<file path="src/rtl/crc_mem_reader.sv">
// Read-side CRC-8 checker: streams a block of bytes out of a synchronous-read memory,
// folds them into a CRC-8 and compares the result with the stored CRC byte that follows the block.
module crc_mem_reader #(
    parameter int          DATA_W = 8,
    parameter int          ADDR_W = 4,
    parameter logic [7:0]  POLY   = 8'h07,
    parameter logic [7:0]  INIT   = 8'h00
) (
    input  logic              clk,
    input  logic              rst,
    input  logic              start,
    input  logic [ADDR_W-1:0] base_addr,
    input  logic [ADDR_W-1:0] length,
    output logic              mem_rd_en,
    output logic [ADDR_W-1:0] mem_addr,
    input  logic [DATA_W-1:0] mem_rd_data,
    output logic              busy,
    output logic              done,
    output logic              crc_ok,
    output logic [7:0]        crc_out
);

    typedef enum logic [1:0] {
        IDLE  = 2'd0,
        FETCH = 2'd1,
        DRAIN = 2'd2,
        DONE  = 2'd3
    } state_t;

    state_t            state, state_nxt;
    logic [ADDR_W-1:0] len_p0;
    logic [ADDR_W-1:0] idx_p0;
    logic              vld_p1;
    logic [7:0]        crc_p1;
    logic [7:0]        rd_byte;

    // MSB-first, non-reflected CRC-8 update of one whole byte (8 unrolled steps).
    function automatic logic [7:0] crc8_fold(input logic [7:0] crc_in, input logic [7:0] data);
        logic [7:0] c;
        c = crc_in;
        for (int k = 7; k >= 0; k--) begin
            if (c[7] ^ data[k]) begin
                c = {c[6:0], 1'b0} ^ POLY;
            end else begin
                c = {c[6:0], 1'b0};
            end
        end
        return c;
    endfunction

    // The CRC datapath is byte-wide; DATA_W is expected to be 8.
    assign rd_byte = mem_rd_data[7:0];

    always_comb begin
        state_nxt = state;
        mem_rd_en = 1'b0;
        busy      = 1'b0;
        done      = 1'b0;
        case (state)
            IDLE: begin
                if (start) begin
                    state_nxt = FETCH;
                end
            end
            FETCH: begin
                mem_rd_en = 1'b1;
                busy      = 1'b1;
                if (idx_p0 == len_p0) begin
                    state_nxt = DRAIN;
                end
            end
            DRAIN: begin
                busy      = 1'b1;
                state_nxt = DONE;
            end
            DONE: begin
                done      = 1'b1;
                state_nxt = IDLE;
            end
            default: state_nxt = IDLE;
        endcase
    end

    // Stage p0 issues addresses; stage p1 consumes the data returned one cycle later.
    always_ff @(posedge clk) begin
        if (rst) begin
            state    <= IDLE;
            mem_addr <= '0;
            len_p0   <= '0;
            idx_p0   <= '0;
            vld_p1   <= 1'b0;
            crc_p1   <= INIT;
            crc_out  <= 8'h00;
            crc_ok   <= 1'b0;
        end else begin
            state  <= state_nxt;
            vld_p1 <= mem_rd_en;
            case (state)
                IDLE: begin
                    if (start) begin
                        mem_addr <= base_addr;
                        len_p0   <= length;
                        idx_p0   <= '0;
                        crc_p1   <= INIT;
                        crc_ok   <= 1'b0;
                    end
                end
                FETCH: begin
                    idx_p0 <= idx_p0 + ADDR_W'(1);
                    // Address stays on the CRC byte after the final issue.
                    if (idx_p0 != len_p0) begin
                        mem_addr <= mem_addr + ADDR_W'(1);
                    end
                    // Every return landing while still fetching is a data byte.
                    if (vld_p1) begin
                        crc_p1 <= crc8_fold(crc_p1, rd_byte);
                    end
                end
                DRAIN: begin
                    crc_out <= crc_p1;
                    crc_ok  <= (rd_byte == crc_p1);
                end
                default: ;
            endcase
        end
    end

endmodule

</file>
<file path="config.mk">
export PLATFORM = ihp-sg13g2
export DESIGN_NAME = crc_mem_reader
export DESIGN_NICKNAME = d
export VERILOG_FILES = /design/src/rtl/crc_mem_reader.sv
export SDC_FILE = /design/constraint.sdc
export NUM_CORES = 1
export LEC_CHECK = 0
export BUFFER_PORTS_ARGS = -buffer_cell sg13g2_buf_2
export CAP_MARGIN = 20
export CORE_ASPECT_RATIO = 0.75
export CORE_MARGIN = 20
export CORE_UTILIZATION = 50
export DETAILED_ROUTE_END_ITERATION = 12
export GPL_ROUTABILITY_DRIVEN = 0
export HOLD_SLACK_MARGIN = 0.02
export PLACE_DENSITY = 0.85
export SLEW_MARGIN = 40
export SYNTH_ARGS = -nofsm -noshare
export SYNTH_HDL_FRONTEND = slang
export SYNTH_SLANG_ARGS = --single-unit
</file>
<file path="constraint.sdc">
create_clock -name clk -period 1 [get_ports clk]
set_input_delay 0.1 -clock clk [delete_from_list [all_inputs] [get_ports clk]]
set_output_delay 0.1 -clock clk [all_outputs]
set_load 0.005 [all_outputs]
</file>
==> impl_results.rst, run 1 <==
.. list-table::
   :header-rows: 1

   * - Metric
     - Value
   * - Tap Cells
     - 0
   * - Post-synthesis instance area
     - 0.00323 mm2
   * - Starting utilization of the core area
     - 0.543
   * - Worst hold path class
     - in -> reg
   * - Worst R2R Start
     - crc_p1[6]
   * - Total Routing Usage GR
     - 0.0650
   * - Metal4 wire len
     - 161 um
   * - Unrepaired setup endpoints after global routing
     - yes
   * - Critical path cell sequence
     - xor2_1 > xor2_1 > xnor2_1 > and3_1 > a21o_1
   * - Routed length per instance
     - 21.5 um
   * - Type of element capturing the critical path
     - flop
   * - Setup clock skew after layout
     - 0.00660 ns
   * - Number of hold violations in the final report
     - 0
   * - Required time of the critical path
     - 1.11 ns
   * - Number of global-route vias before repair
     - 1675
   * - Growth of design area from synthesis to finish
     - 31.0%
   * - Top library cells by usage in the layout, fill and taps aside
     - 38 x sg13g2_buf_2, 38 x sg13g2_buf_1, 32 x sg13g2_tiehi
   * - Post-synthesis register bit count
     - 32
   * - Worst path most repeated cell
     - sg13g2_xor2_1
   * - Antenna diode instance count
     - 0
   * - Maximum capacitance violations
     - 0
   * - Post-DRT Antenna Nets
     - 0
   * - Number of synthesis warnings
     - 1
   * - FF-to-FF End
     - crc_p1[2]
   * - Maximum level of the CTS H-tree
     - 3
   * - Non-Filler Instances
     - 309
   * - Global-route wire length before repair
     - 10.2 mm
   * - Area of the die
     - 0.0146 mm2
   * - Proportion of layout cells with a drive suffix above 1
     - 0.227
   * - Slowest cell on crit path
     - sg13g2_xor2_1
   * - Peak supply drop
     - 7.70 mV
   * - Placed Instance Area
     - 0.00394 mm2
   * - Final worst path period share
     - 1.09
   * - Family of cells with the greatest summed delay on the critical path
     - XOR/XNOR gates
   * - Half-perimeter wire length of the detailed placement result
     - 5.10 mm
   * - Primary flip-flop cell chosen by synthesis mapping
     - sg13g2_dfrbpq_1
   * - Number of instances in the synthesized netlist
     - 199
   * - Die Span Y
     - 110 um
   * - Number of I/O port buffers
     - 34
   * - Pre-antenna DRT Iters
     - 4
   * - Max transition margin
     - 0.916
   * - Total buffers and inverters traversed by the critical path
     - 0
   * - Via count
     - 1631
   * - Instance count after placement with tap cells included
     - 291
   * - Startpoint of the tightest hold check path
     - length[0]
   * - Post-detailed-routing wire length
     - 6.63 mm
   * - Number of clock buffers inserted by TritonCTS
     - 9
   * - Maximum root-to-sink buffer count
     - 2
   * - Final max-slew violation count
     - 0
   * - Synth cell types
     - 27
   * - Largest net degree at the start of global routing
     - 9
   * - Latest clock arrival within the worst-skew pair
     - 0.22 ns
   * - Leakage power figure
     - 0.126 uW
   * - Final instance area
     - 0.00424 mm2
   * - WS Path Type
     - reg -> reg
   * - Maximum fanout encountered on the critical timing path
     - 3
   * - Power density relative to cell area
     - 704 mW/mm2
   * - Flop2flop setup slack
     - -0.09 ns
   * - TritonCTS clock tree
     - built
   * - Die X
     - 133 um
   * - Depth of the worst hold-timing path
     - 3
   * - Number of DRC violations after detailed-routing iteration 0
     - 47
   * - Initial antenna violation count
     - 0
   * - Violations in the final reports
     - setup timing
   * - Arrival time at the worst endpoint
     - 1.20 ns
   * - Number of vias per cell after detailed routing
     - 5.28
   * - Sink count of the clock tree
     - 32
   * - Count of endpoints failing setup in the final report
     - 5
   * - CTS Root Buffer Type
     - sg13g2_buf_4
   * - Detailed-routed wire length on Metal3
     - 2.93 mm
   * - Worst setup margin
     - -0.0893 ns
   * - Register clock-pin slew on the reported worst setup and hold paths
     - 0.04 ns
   * - Worst-case hold path end point
     - len_p0[0]
   * - Final-stage net count
     - 330
   * - Metal2 WL
     - 3.54 mm
   * - Slowest stage delay, CP
     - 0.23 ns
   * - Number of rows created at floorplan
     - 17
   * - Number of cells on the worst reg-to-reg path
     - 5
   * - Worst Setup Start Kind
     - flop
   * - Overflow after GRT
     - 0
   * - Hold Buf Count CTS
     - 0
   * - Highest layer used for signal routing
     - Metal4
   * - Status
     - complete, but fails checks
   * - Ports placed on the boundary
     - 35
   * - Maximum clock rate
     - 918 MHz
   * - Area of the core
     - 0.00595 mm2
   * - Sequential element share of the synthesized area
     - 0.485
   * - DRC viols
     - 0
   * - Final critical delay including setup and external delays
     - 1.09 ns
   * - Max-fanout violation count
     - 0
   * - Post-synthesis average cell area
     - 16.2 um2
   * - Transition time at the pin with the least slew margin
     - 0.209 ns
[final cells by class]
type	instances	area [um2]
tie	32	232
sequential	32	1580
timing repair buffer	77	644
clock buffer	9	131
multi-input combinational	153	1610
inverter	6	38.1
fill	304	1720
[state kept, by name, indices dropped and copies added (netlist names)]
register	flops
vld_p1	1
state	2
idx_p0	4
len_p0	4
mem_addr	4
crc_ok	1
crc_out	8
crc_p1	8
[cell usage after synthesis (2+ instances only)]
master / n / area share
sg13g2_buf_1: 3 / 0.0067
sg13g2_nor4_1: 2 / 0.0067
sg13g2_o21ai_1: 9 / 0.025
sg13g2_buf_2: 3 / 0.0084
sg13g2_xor2_1: 6 / 0.027
sg13g2_nor2_1: 20 / 0.045
sg13g2_mux2_1: 2 / 0.011
sg13g2_inv_1: 5 / 0.0084
sg13g2_a22oi_1: 7 / 0.023
sg13g2_nand2b_2: 2 / 0.0090
sg13g2_nor2b_1: 3 / 0.0084
sg13g2_nor3_1: 2 / 0.0056
sg13g2_nand2b_1: 2 / 0.0056
sg13g2_and3_1: 5 / 0.020
sg13g2_xnor2_1: 20 / 0.090
sg13g2_nand3_1: 4 / 0.011
sg13g2_nand4_1: 3 / 0.010
sg13g2_dfrbpq_1: 32 / 0.48
sg13g2_a221oi_1: 3 / 0.013
sg13g2_nand2_1: 30 / 0.067
sg13g2_a21o_1: 6 / 0.024
sg13g2_a21oi_1: 22 / 0.062
sg13g2_and2_1: 4 / 0.011
[stage by stage]
stage / total power (uW) / worst slack (ns) / hold WS [ns] / setup TNS, ns / utilization
floorplan: 2160 / 0.00293 / 0.164 / 0 / -
detailed placement: 2320 / -0.0713 / 0.279 / -0.252 / 0.663
global placement: 2300 / 0.0147 / 0.271 / 0 / 0.663
finish: 2980 / -0.0893 / 0.0502 / -0.368 / 0.712
global route: 3100 / -0.128 / 0.0368 / -0.826 / 0.712
CTS: 2950 / -0.0573 / 0.0419 / -0.206 / 0.694
[routing by layer]
| layer | up-vias | track usage |
|---|---|---|
| Metal2 | 711 | 0.160 |
| Metal4 | 0 | 0.00288 |
| Metal3 | 20 | 0.105 |
| Metal1 | 900 | - |
| Metal5 | - | 0 |
[tightest hold or removal path, stage by stage]
cell and delay, ns:
sg13g2_buf_2 0.06, sg13g2_nand2_1 0.03, sg13g2_a21oi_1 0.05
[worst max path at each step]
stage,startpoint,to,slack (ns),cells past startpoint
3_3_place_gp,crc_p1[6],crc_p1[2],0.01,5
2_1_floorplan,crc_p1[6],crc_p1[2],0.003,5
5_1_grt,crc_p1[6],crc_p1[2],-0.13,5
3_5_place_dp,state[1],idx_p0[3],-0.07,5
6_report,crc_p1[6],crc_p1[2],-0.09,5
4_1_cts,crc_p1[6],crc_p1[6],-0.06,6
[timing repair]
item,CTS,global route
pin swaps,8,17
resized for setup,5,19
setup buffers,4,5
endpoints found under the hold margin,0,0
setup endpoints to repair,14,22
[power by group]
part	internal (uW)	total, uW	switching [uW]
clock network	328	621	293
logic	221	500	280
registers	1820	1860	42.9
[logic make-up (layout without fill, tap and decap cells)]
group / count (synthesis) / after routing / share of synthesized area
AND/OR/NAND/NOR: 78 / 78 / 0.204
other: 1 / 32 / 0.00224
multiplexers: 2 / 2 / 0.0112
buffers and inverters: 13 / 92 / 0.0331
XOR/XNOR: 26 / 26 / 0.117
flip-flops: 32 / 32 / 0.485
AO/OA/AOI/OAI: 47 / 47 / 0.148
Power figures use the tool's default switching activity.
==> run 2: changes to the inputs <==
--- a/config.mk
+++ b/config.mk
@@ -10,9 +10,10 @@
 export CORE_ASPECT_RATIO = 0.75
 export CORE_MARGIN = 20
-export CORE_UTILIZATION = 50
+export CORE_UTILIZATION = 52
+export CTS_BUF_LIST = sg13g2_buf_8
 export DETAILED_ROUTE_END_ITERATION = 12
 export GPL_ROUTABILITY_DRIVEN = 0
 export HOLD_SLACK_MARGIN = 0.02
-export PLACE_DENSITY = 0.85
+export PLACE_DENSITY = 0.87
 export SLEW_MARGIN = 40
 export SYNTH_ARGS = -nofsm -noshare
==> constraint.sdc (replaced) <==
create_clock -name clk -period 1 [get_ports clk]
set_input_delay 0.05 -clock clk [delete_from_list [all_inputs] [get_ports clk]]
set_output_delay 0.05 -clock clk [all_outputs]
set_load 0.005 [all_outputs]
==> run 2 against run 1 <==
The flow still finishes with violations (setup timing). Clock-buffer cell count unchanged. Global-route usage is 0.092 points higher. Combinational power is 0.8% higher. Clock skew fell by 0.0022 ns. Via count up 6.9%. Sequential share of layout area decreased by 0.34 points. First-iteration DRC count grew 130%. Routed wire length up 5.6%. Utilization is 2.1 points higher.
==> impl_results.rst, run 2 (synthesis gave the netlist of run 1 again) <==
.. list-table::
   :header-rows: 1

   * - Metric
     - Value
   * - Reported net switching power
     - 696 uW (+13%)
   * - Required time of the critical path
     - 1.05 ns (-0.06 ns)
   * - Post-detailed-routing wire length
     - 7.00 mm (+5.6%)
   * - Final instance area
     - 0.00427 mm2 (+0.81%)
   * - Violations in the final reports
     - setup timing
   * - Count of endpoints failing setup in the final report
     - 7 (+2)
   * - Peak supply drop
     - 7.85 mV (+1.9%)
   * - TritonCTS clock tree
     - built
   * - Flop2flop setup slack
     - -0.08 ns (about the same)
   * - WS Path Type
     - reg -> reg
   * - Number of cells on the worst reg-to-reg path
     - 6 (+1)
   * - Die Span Y
     - 108 um (-1.2%)
   * - Maximum clock rate
     - 926 MHz (+0.86%)
   * - Number of global-route vias before repair
     - 1699 (+1.4%)
   * - Latest clock arrival within the worst-skew pair
     - 0.17 ns (-0.05 ns)
   * - Max transition margin
     - 0.928 (+0.0115)
   * - Number of clock buffers inserted by TritonCTS
     - 9 (unchanged)
   * - Worst-case hold path end point
     - len_p0[0]
   * - Clock share of power
     - 0.302 (+0.094)
   * - Top library cells by usage in the layout, fill and taps aside
     - 38 x sg13g2_buf_1, 36 x sg13g2_buf_2, 32 x sg13g2_tiehi
   * - Worst setup margin
     - -0.0801 ns (+0.00925 ns)
   * - Worst hold path class
     - in -> reg
   * - Area of the core
     - 0.00583 mm2 (-2.1%)
   * - Depth of the worst hold-timing path
     - 3 (unchanged)
   * - Number of I/O port buffers
     - 34 (unchanged)
   * - Number of vias per cell after detailed routing
     - 5.68 (+7.6%)
   * - Flop pwr share
     - 0.549 (-0.075)
   * - Power density relative to cell area
     - 793 mW/mm2 (+13%)
   * - Setup clock skew after layout
     - 0.00439 ns (-0.00221 ns)
   * - Hold Buf Count CTS
     - 0 (unchanged)
   * - Pre-antenna DRT Iters
     - 4 (unchanged)
   * - Register clock-pin slew on the reported worst setup and hold paths
     - 0.03 ns (about the same)
   * - Max-fanout violation count
     - 0 (unchanged)
   * - Half-perimeter wire length of the detailed placement result
     - 5.16 mm (+1.1%)
   * - Antenna diode instance count
     - 0 (unchanged)
   * - Proportion of layout cells with a drive suffix above 1
     - 0.202 (-0.0246)
   * - Ports placed on the boundary
     - 35 (unchanged)
   * - Die X
     - 131 um (-1.4%)
   * - Detailed-routed wire length on Metal3
     - 2.97 mm (+1.2%)
   * - CTS Root Buffer Type
     - sg13g2_buf_8
   * - Placed Instance Area
     - 0.00394 mm2 (about the same)
   * - Number of hold violations in the final report
     - 0 (unchanged)
   * - Internal Power
     - 2690 uW (+14%)
   * - Via count
     - 1743 (+6.9%)
   * - Maximum capacitance violations
     - 0 (unchanged)
   * - Arrival time at the worst endpoint
     - 1.13 ns (-0.07 ns)
   * - Post-Route Setup TNS
     - -0.305 ns (+0.0622 ns)
   * - Tap Cells
     - 0 (unchanged)
   * - Number of DRC violations after detailed-routing iteration 0
     - 109 (+130%)
   * - DRC viols
     - 0 (unchanged)
   * - Overflow after GRT
     - 0 (unchanged)
   * - Metal4 wire len
     - 372 um (+130%)
   * - Routed length per instance
     - 22.8 um (+6.3%)
   * - Maximum root-to-sink buffer count
     - 2 (unchanged)
   * - Post-Route Hold Slack
     - 0.0559 ns (+0.00576 ns)
   * - Unrepaired setup endpoints after global routing
     - yes
   * - Worst R2R Start
     - crc_p1[0]
   * - Leakage power figure
     - 0.124 uW (-1.9%)
   * - Switching part of the total
     - 0.205 (-0.000895)
   * - Transition time at the pin with the least slew margin
     - 0.181 ns (-0.0289 ns)
   * - Post-DRT Antenna Nets
     - 0 (unchanged)
   * - Count of fill cells added during filler insertion
     - 257 (-15%)
   * - Type of element capturing the critical path
     - flop
   * - Number of rows created at floorplan
     - 17 (unchanged)
   * - Commonest non-fill, non-tap cell in the layout
     - sg13g2_buf_1
   * - Final-stage net count
     - 328 (-0.61%)
   * - Startpoint of the tightest hold check path
     - length[0]
   * - Growth of design area from synthesis to finish
     - 32.1%
   * - Starting utilization of the core area
     - 0.555 (+0.0115)
   * - Final worst path period share
     - 1.08 (-0.00925)
   * - Maximum fanout encountered on the critical timing path
     - 3 (unchanged)
   * - Sink count of the clock tree
     - 32 (unchanged)
   * - Final critical delay including setup and external delays
     - 1.08 ns (-0.00925 ns)
   * - Area of the die
     - 0.0142 mm2 (-2.6%)
   * - Metal2 WL
     - 3.67 mm (+3.5%)
   * - Initial antenna violation count
     - 0 (unchanged)
   * - Global-route wire length before repair
     - 10.6 mm (+3.8%)
   * - Total Routing Usage GR
     - 0.0660 (+0.000919)
   * - Status
     - complete, but fails checks
   * - Final max-slew violation count
     - 0 (unchanged)
   * - Biggest regs
     - crc_out x8, crc_p1 x8
   * - Maximum level of the CTS H-tree
     - 3 (unchanged)
   * - Largest net degree at the start of global routing
     - 9 (unchanged)
   * - Part of the power in combinational logic
     - 0.149 (-0.019)
   * - FF-to-FF End
     - crc_p1[0]
   * - Final core utilization
     - 0.733 (+0.0210)
   * - Worst Setup Start Kind
     - flop
[run 2: cell types whose count changed in the layout (fill, tap and decap cells not counted), moves of 2 or more]
cell | before | now
sg13g2_nor2b_2 | 2 | 0
sg13g2_buf_4 | 9 | 1
sg13g2_buf_8 | 1 | 9
sg13g2_nor2b_1 | 1 | 3
sg13g2_buf_2 | 38 | 36
[run 2: power by group through the flow]
stage | sequential (uW) | combinational (uW) | clock (uW)
finish | 1860 | 504 | 1020
global route | 1860 | 557 | 1100
CTS | 1850 | 463 | 1030
detailed placement | 1870 | 453 | 0
global placement | 1860 | 439 | 0
floorplan | 1860 | 295 | 0
[run 2: critical path: stages, from the launching register on]
cell             delay [ns]
sg13g2_dfrbpq_1        0.19
sg13g2_xnor2_1         0.17
sg13g2_xor2_1          0.22
sg13g2_buf_1           0.12
sg13g2_xor2_1          0.11
sg13g2_a22oi_1         0.08
sg13g2_nor2_1          0.06
[run 2: final cells by class]
type                       instances  area (um2)  share of cell area
tie                               32         232              0.0544
clock buffer                       9         212              0.0497
sequential                        32        1580               0.369
inverter                           6        38.1             0.00892
timing repair buffer              75         617               0.144
multi-input combinational        153        1590               0.373
[run 2: layer usage]
layer	up-vias	GRT usage	part of all wire
Metal4	0	0.00163	0.053
Metal3	75	0.103	0.42
Metal5	-	0	0
Metal2	770	0.167	0.52
Metal1	898	-	-
[run 2: timing repair]
item                                    4_1_cts  5_1_grt
setup buffers                                 1        6
endpoints found under the setup margin        6       25
resized for setup                             0       17
pin swaps                                     2       22
cloned                                        0        0
[run 2: worst max path at each step]
stage | slack, ns | endpoint | depth (start not counted) | from
detailed placement | -0.05 | crc_p1[0] | 6 | crc_p1[6]
finish | -0.08 | crc_p1[0] | 6 | crc_p1[0]
global route | -0.11 | crc_p1[1] | 5 | crc_p1[0]
global placement | 0.01 | crc_p1[2] | 5 | crc_p1[6]
CTS | -0.05 | crc_p1[0] | 6 | crc_p1[6]
floorplan | 0.003 | crc_p1[2] | 5 | crc_p1[6]
[run 2: through the flow]
stage | total power (uW) | setup slack [ns] | std cells
floorplan | 2160 | 0.00293 | 230
global placement | 2300 | 0.0136 | 291
detailed placement | 2320 | -0.0503 | 291
CTS | 3350 | -0.0455 | 301
global route | 3520 | -0.110 | 307
finish | 3390 | -0.0801 | 307
==> run 3: changes to the inputs <==
Settings changed: BUFFER_PORTS_ARGS -buffer_cell sg13g2_buf_2 to -buffer_cell sg13g2_buf_4.
==> run 3 against run 2 <==
The run still ends with setup timing unresolved. Combinational power up 8.7%. Hold slack worse by 0.0072 ns. Sequential cell count unchanged. Maximum frequency down 1.1%. Highest routed layer is now Metal5. Critical path depth unchanged. Sequential share of layout area down 1.9 points. Clock power about the same. Die area unchanged. Via count down 2.6%. Global-route usage up 0.15 points. Setup slack worse by 0.012 ns.
==> impl_results.rst, run 3 (synthesis gave the netlist of run 1 again) <==
.. list-table::
   :header-rows: 1

   * - Metric
     - Value
   * - Proportion of layout cells with a drive suffix above 1
     - 0.221 (+0.0192)
   * - Count of endpoints failing setup in the final report
     - 5 (-2)
   * - Number of hold violations in the final report
     - 0 (unchanged)
   * - WS Path Type
     - reg -> reg
   * - Final-stage net count
     - 333 (+1.5%)
   * - Die Span Y
     - 108 um (unchanged)
   * - Final max-slew violation count
     - 0 (unchanged)
   * - Non-Filler Instances
     - 312 (+1.6%)
   * - Post-detailed-routing wire length
     - 6.70 mm (-4.3%)
   * - Required time of the critical path
     - 1.05 ns (about the same)
   * - Number of DRC violations after detailed-routing iteration 0
     - 66 (-39%)
   * - Type of element capturing the critical path
     - flop
   * - Family of cells with the greatest summed delay on the critical path
     - XOR/XNOR gates
   * - Biggest regs
     - crc_out x8, crc_p1 x8
   * - Half-perimeter wire length of the detailed placement result
     - 5.17 mm (+0.11%)
   * - Routed length per instance
     - 21.5 um (-5.9%)
   * - Total buffers and inverters traversed by the critical path
     - 1 (unchanged)
   * - Critical path cell sequence
     - xor2_1 > xor2_1 > buf_1 > xor2_1 > a22oi_1 > nor2_1
   * - Maximum capacitance violations
     - 0 (unchanged)
   * - Placed Instance Area
     - 0.00413 mm2 (+4.6%)
   * - Worst setup margin
     - -0.0922 ns (-0.0121 ns)
   * - Leakage power figure
     - 0.115 uW (-6.8%)
   * - Starting utilization of the core area
     - 0.555 (unchanged)
   * - Power density relative to cell area
     - 757 mW/mm2 (-4.4%)
   * - Area of the core
     - 0.00583 mm2 (unchanged)
   * - Transition time at the pin with the least slew margin
     - 0.201 ns (+0.0204 ns)
   * - Slowest stage delay, CP
     - 0.24 ns (+0.02 ns)
   * - Peak supply drop
     - 5.48 mV (-30%)
   * - Final instance area
     - 0.00451 mm2 (+5.6%)
   * - Sink count of the clock tree
     - 32 (unchanged)
   * - Final core utilization
     - 0.773 (+0.0408)
   * - Final worst path period share
     - 1.09 (+0.0121)
   * - Overflow after GRT
     - 0 (unchanged)
   * - Maximum fanout encountered on the critical timing path
     - 3 (unchanged)
   * - Unrepaired setup endpoints after global routing
     - yes
   * - Register clock-pin slew on the reported worst setup and hold paths
     - 0.03 ns (about the same)
   * - Area of the die
     - 0.0142 mm2 (unchanged)
   * - Latest clock arrival within the worst-skew pair
     - 0.17 ns (about the same)
   * - Worst path most repeated cell
     - sg13g2_xor2_1
   * - Arrival time at the worst endpoint
     - 1.14 ns (about the same)
   * - Ports placed on the boundary
     - 35 (unchanged)
   * - Count of fill cells added during filler insertion
     - 248 (-3.5%)
   * - Top library cells by usage in the layout, fill and taps aside
     - 42 x sg13g2_buf_1, 34 x sg13g2_buf_4, 32 x sg13g2_tiehi
   * - Initial antenna violation count
     - 0 (unchanged)
   * - Tap Cells
     - 0 (unchanged)
   * - Total Routing Usage GR
     - 0.0675 (+0.00155)
   * - Pre-antenna DRT Iters
     - 4 (unchanged)
   * - Number of global-route vias before repair
     - 1803 (+6.1%)
   * - Post-layout power
     - 3420 uW (+0.87%)
   * - Setup clock skew after layout
     - 0.00302 ns (-0.00137 ns)
   * - Maximum root-to-sink buffer count
     - 2 (unchanged)
   * - Number of vias per cell after detailed routing
     - 5.44 (-4.2%)
   * - Post-Route Hold Slack
     - 0.0488 ns (-0.00717 ns)
   * - Status
     - complete, but fails checks
   * - Maximum level of the CTS H-tree
     - 3 (unchanged)
   * - Antenna diode instance count
     - 0 (unchanged)
   * - Violations in the final reports
     - setup timing
   * - Instance count after placement with tap cells included
     - 291 (unchanged)
   * - Largest net degree at the start of global routing
     - 9 (unchanged)
   * - Max transition margin
     - 0.920 (-0.00812)
   * - Max-fanout violation count
     - 0 (unchanged)
   * - Number of clock buffers inserted by TritonCTS
     - 9 (unchanged)
   * - Global-route wire length before repair
     - 10.7 mm (+1.1%)
   * - Worst Setup Start Kind
     - flop
   * - Final critical delay including setup and external delays
     - 1.09 ns (+0.0121 ns)
   * - Die X
     - 131 um (unchanged)
   * - Number of I/O port buffers
     - 34 (unchanged)
   * - Growth of design area from synthesis to finish
     - 39.4%
   * - Worst hold path class
     - in -> reg
   * - Number of rows created at floorplan
     - 17 (unchanged)
   * - Post-DRT Antenna Nets
     - 0 (unchanged)
   * - DRC viols
     - 0 (unchanged)
   * - Via count
     - 1697 (-2.6%)
   * - TritonCTS clock tree
     - built
   * - Maximum clock rate
     - 916 MHz (-1.1%)
   * - CTS Root Buffer Type
     - sg13g2_buf_8
   * - Commonest non-fill, non-tap cell in the layout
     - sg13g2_buf_1
   * - Slowest cell on crit path
     - sg13g2_xor2_1
## run 3: cell types whose count changed in the layout (fill, tap and decap cells not counted), sizes merged
cell  previous run  this run
buf             84        89
## run 3: path summary, 6_finish.rpt
| path | to | cells past startpoint | slack (ns) | startpoint |
|---|---|---|---|---|
| worst min-delay path | crc_p1[0] | 2 | 0.05 | rst |
| worst max register to register | crc_p1[0] | 6 | -0.09 | crc_p1[6] |
| worst max-delay path | crc_p1[0] | 6 | -0.09 | crc_p1[6] |
| worst min register to register | crc_out[2] | 2 | 0.30 | crc_out[2] |
## run 3: routing by layer
layer | wire length [um] | up-vias | global-route usage
Metal1 | - | 905 | -
Metal3 | 2920 | 48 | 0.110
Metal5 | 38 | - | 0
Metal4 | 264 | 3 | 0.000977
Metal2 | 3480 | 741 | 0.166
## run 3: layout make-up
| class | instances | area [um2] | area share |
|---|---|---|---|
| Timing Repair Buffer | 80 | 835 | 0.185 |
| Sequential cell | 32 | 1580 | 0.350 |
| Multi-Input combinational cell | 153 | 1610 | 0.358 |
| Tie cell | 32 | 232 | 0.0515 |
| Clock buffer | 9 | 212 | 0.0471 |
| Inverter | 6 | 38.1 | 0.00845 |
## run 3: power breakdown
group          switching [uW]  internal, uW  total [uW]
Sequential               40.6          1820        1860
Combinational             294           254         548
Clock                     347           658        1000
## run 3: through the flow
step | setup TNS, ns | setup WS, ns
floorplan | 0 | 0.00293
global placement | 0 | 0.00715
detailed placement | -0.229 | -0.0629
CTS | -0.256 | -0.0633
global route | -0.779 | -0.136
finish | -0.301 | -0.0922
## run 3: what timing repair did
item                                    CTS  global route
setup buffers                             1            12
pin swaps                                 3            21
endpoints found under the setup margin    8            17
hold buffers                              0             0
resized for setup                         3            21
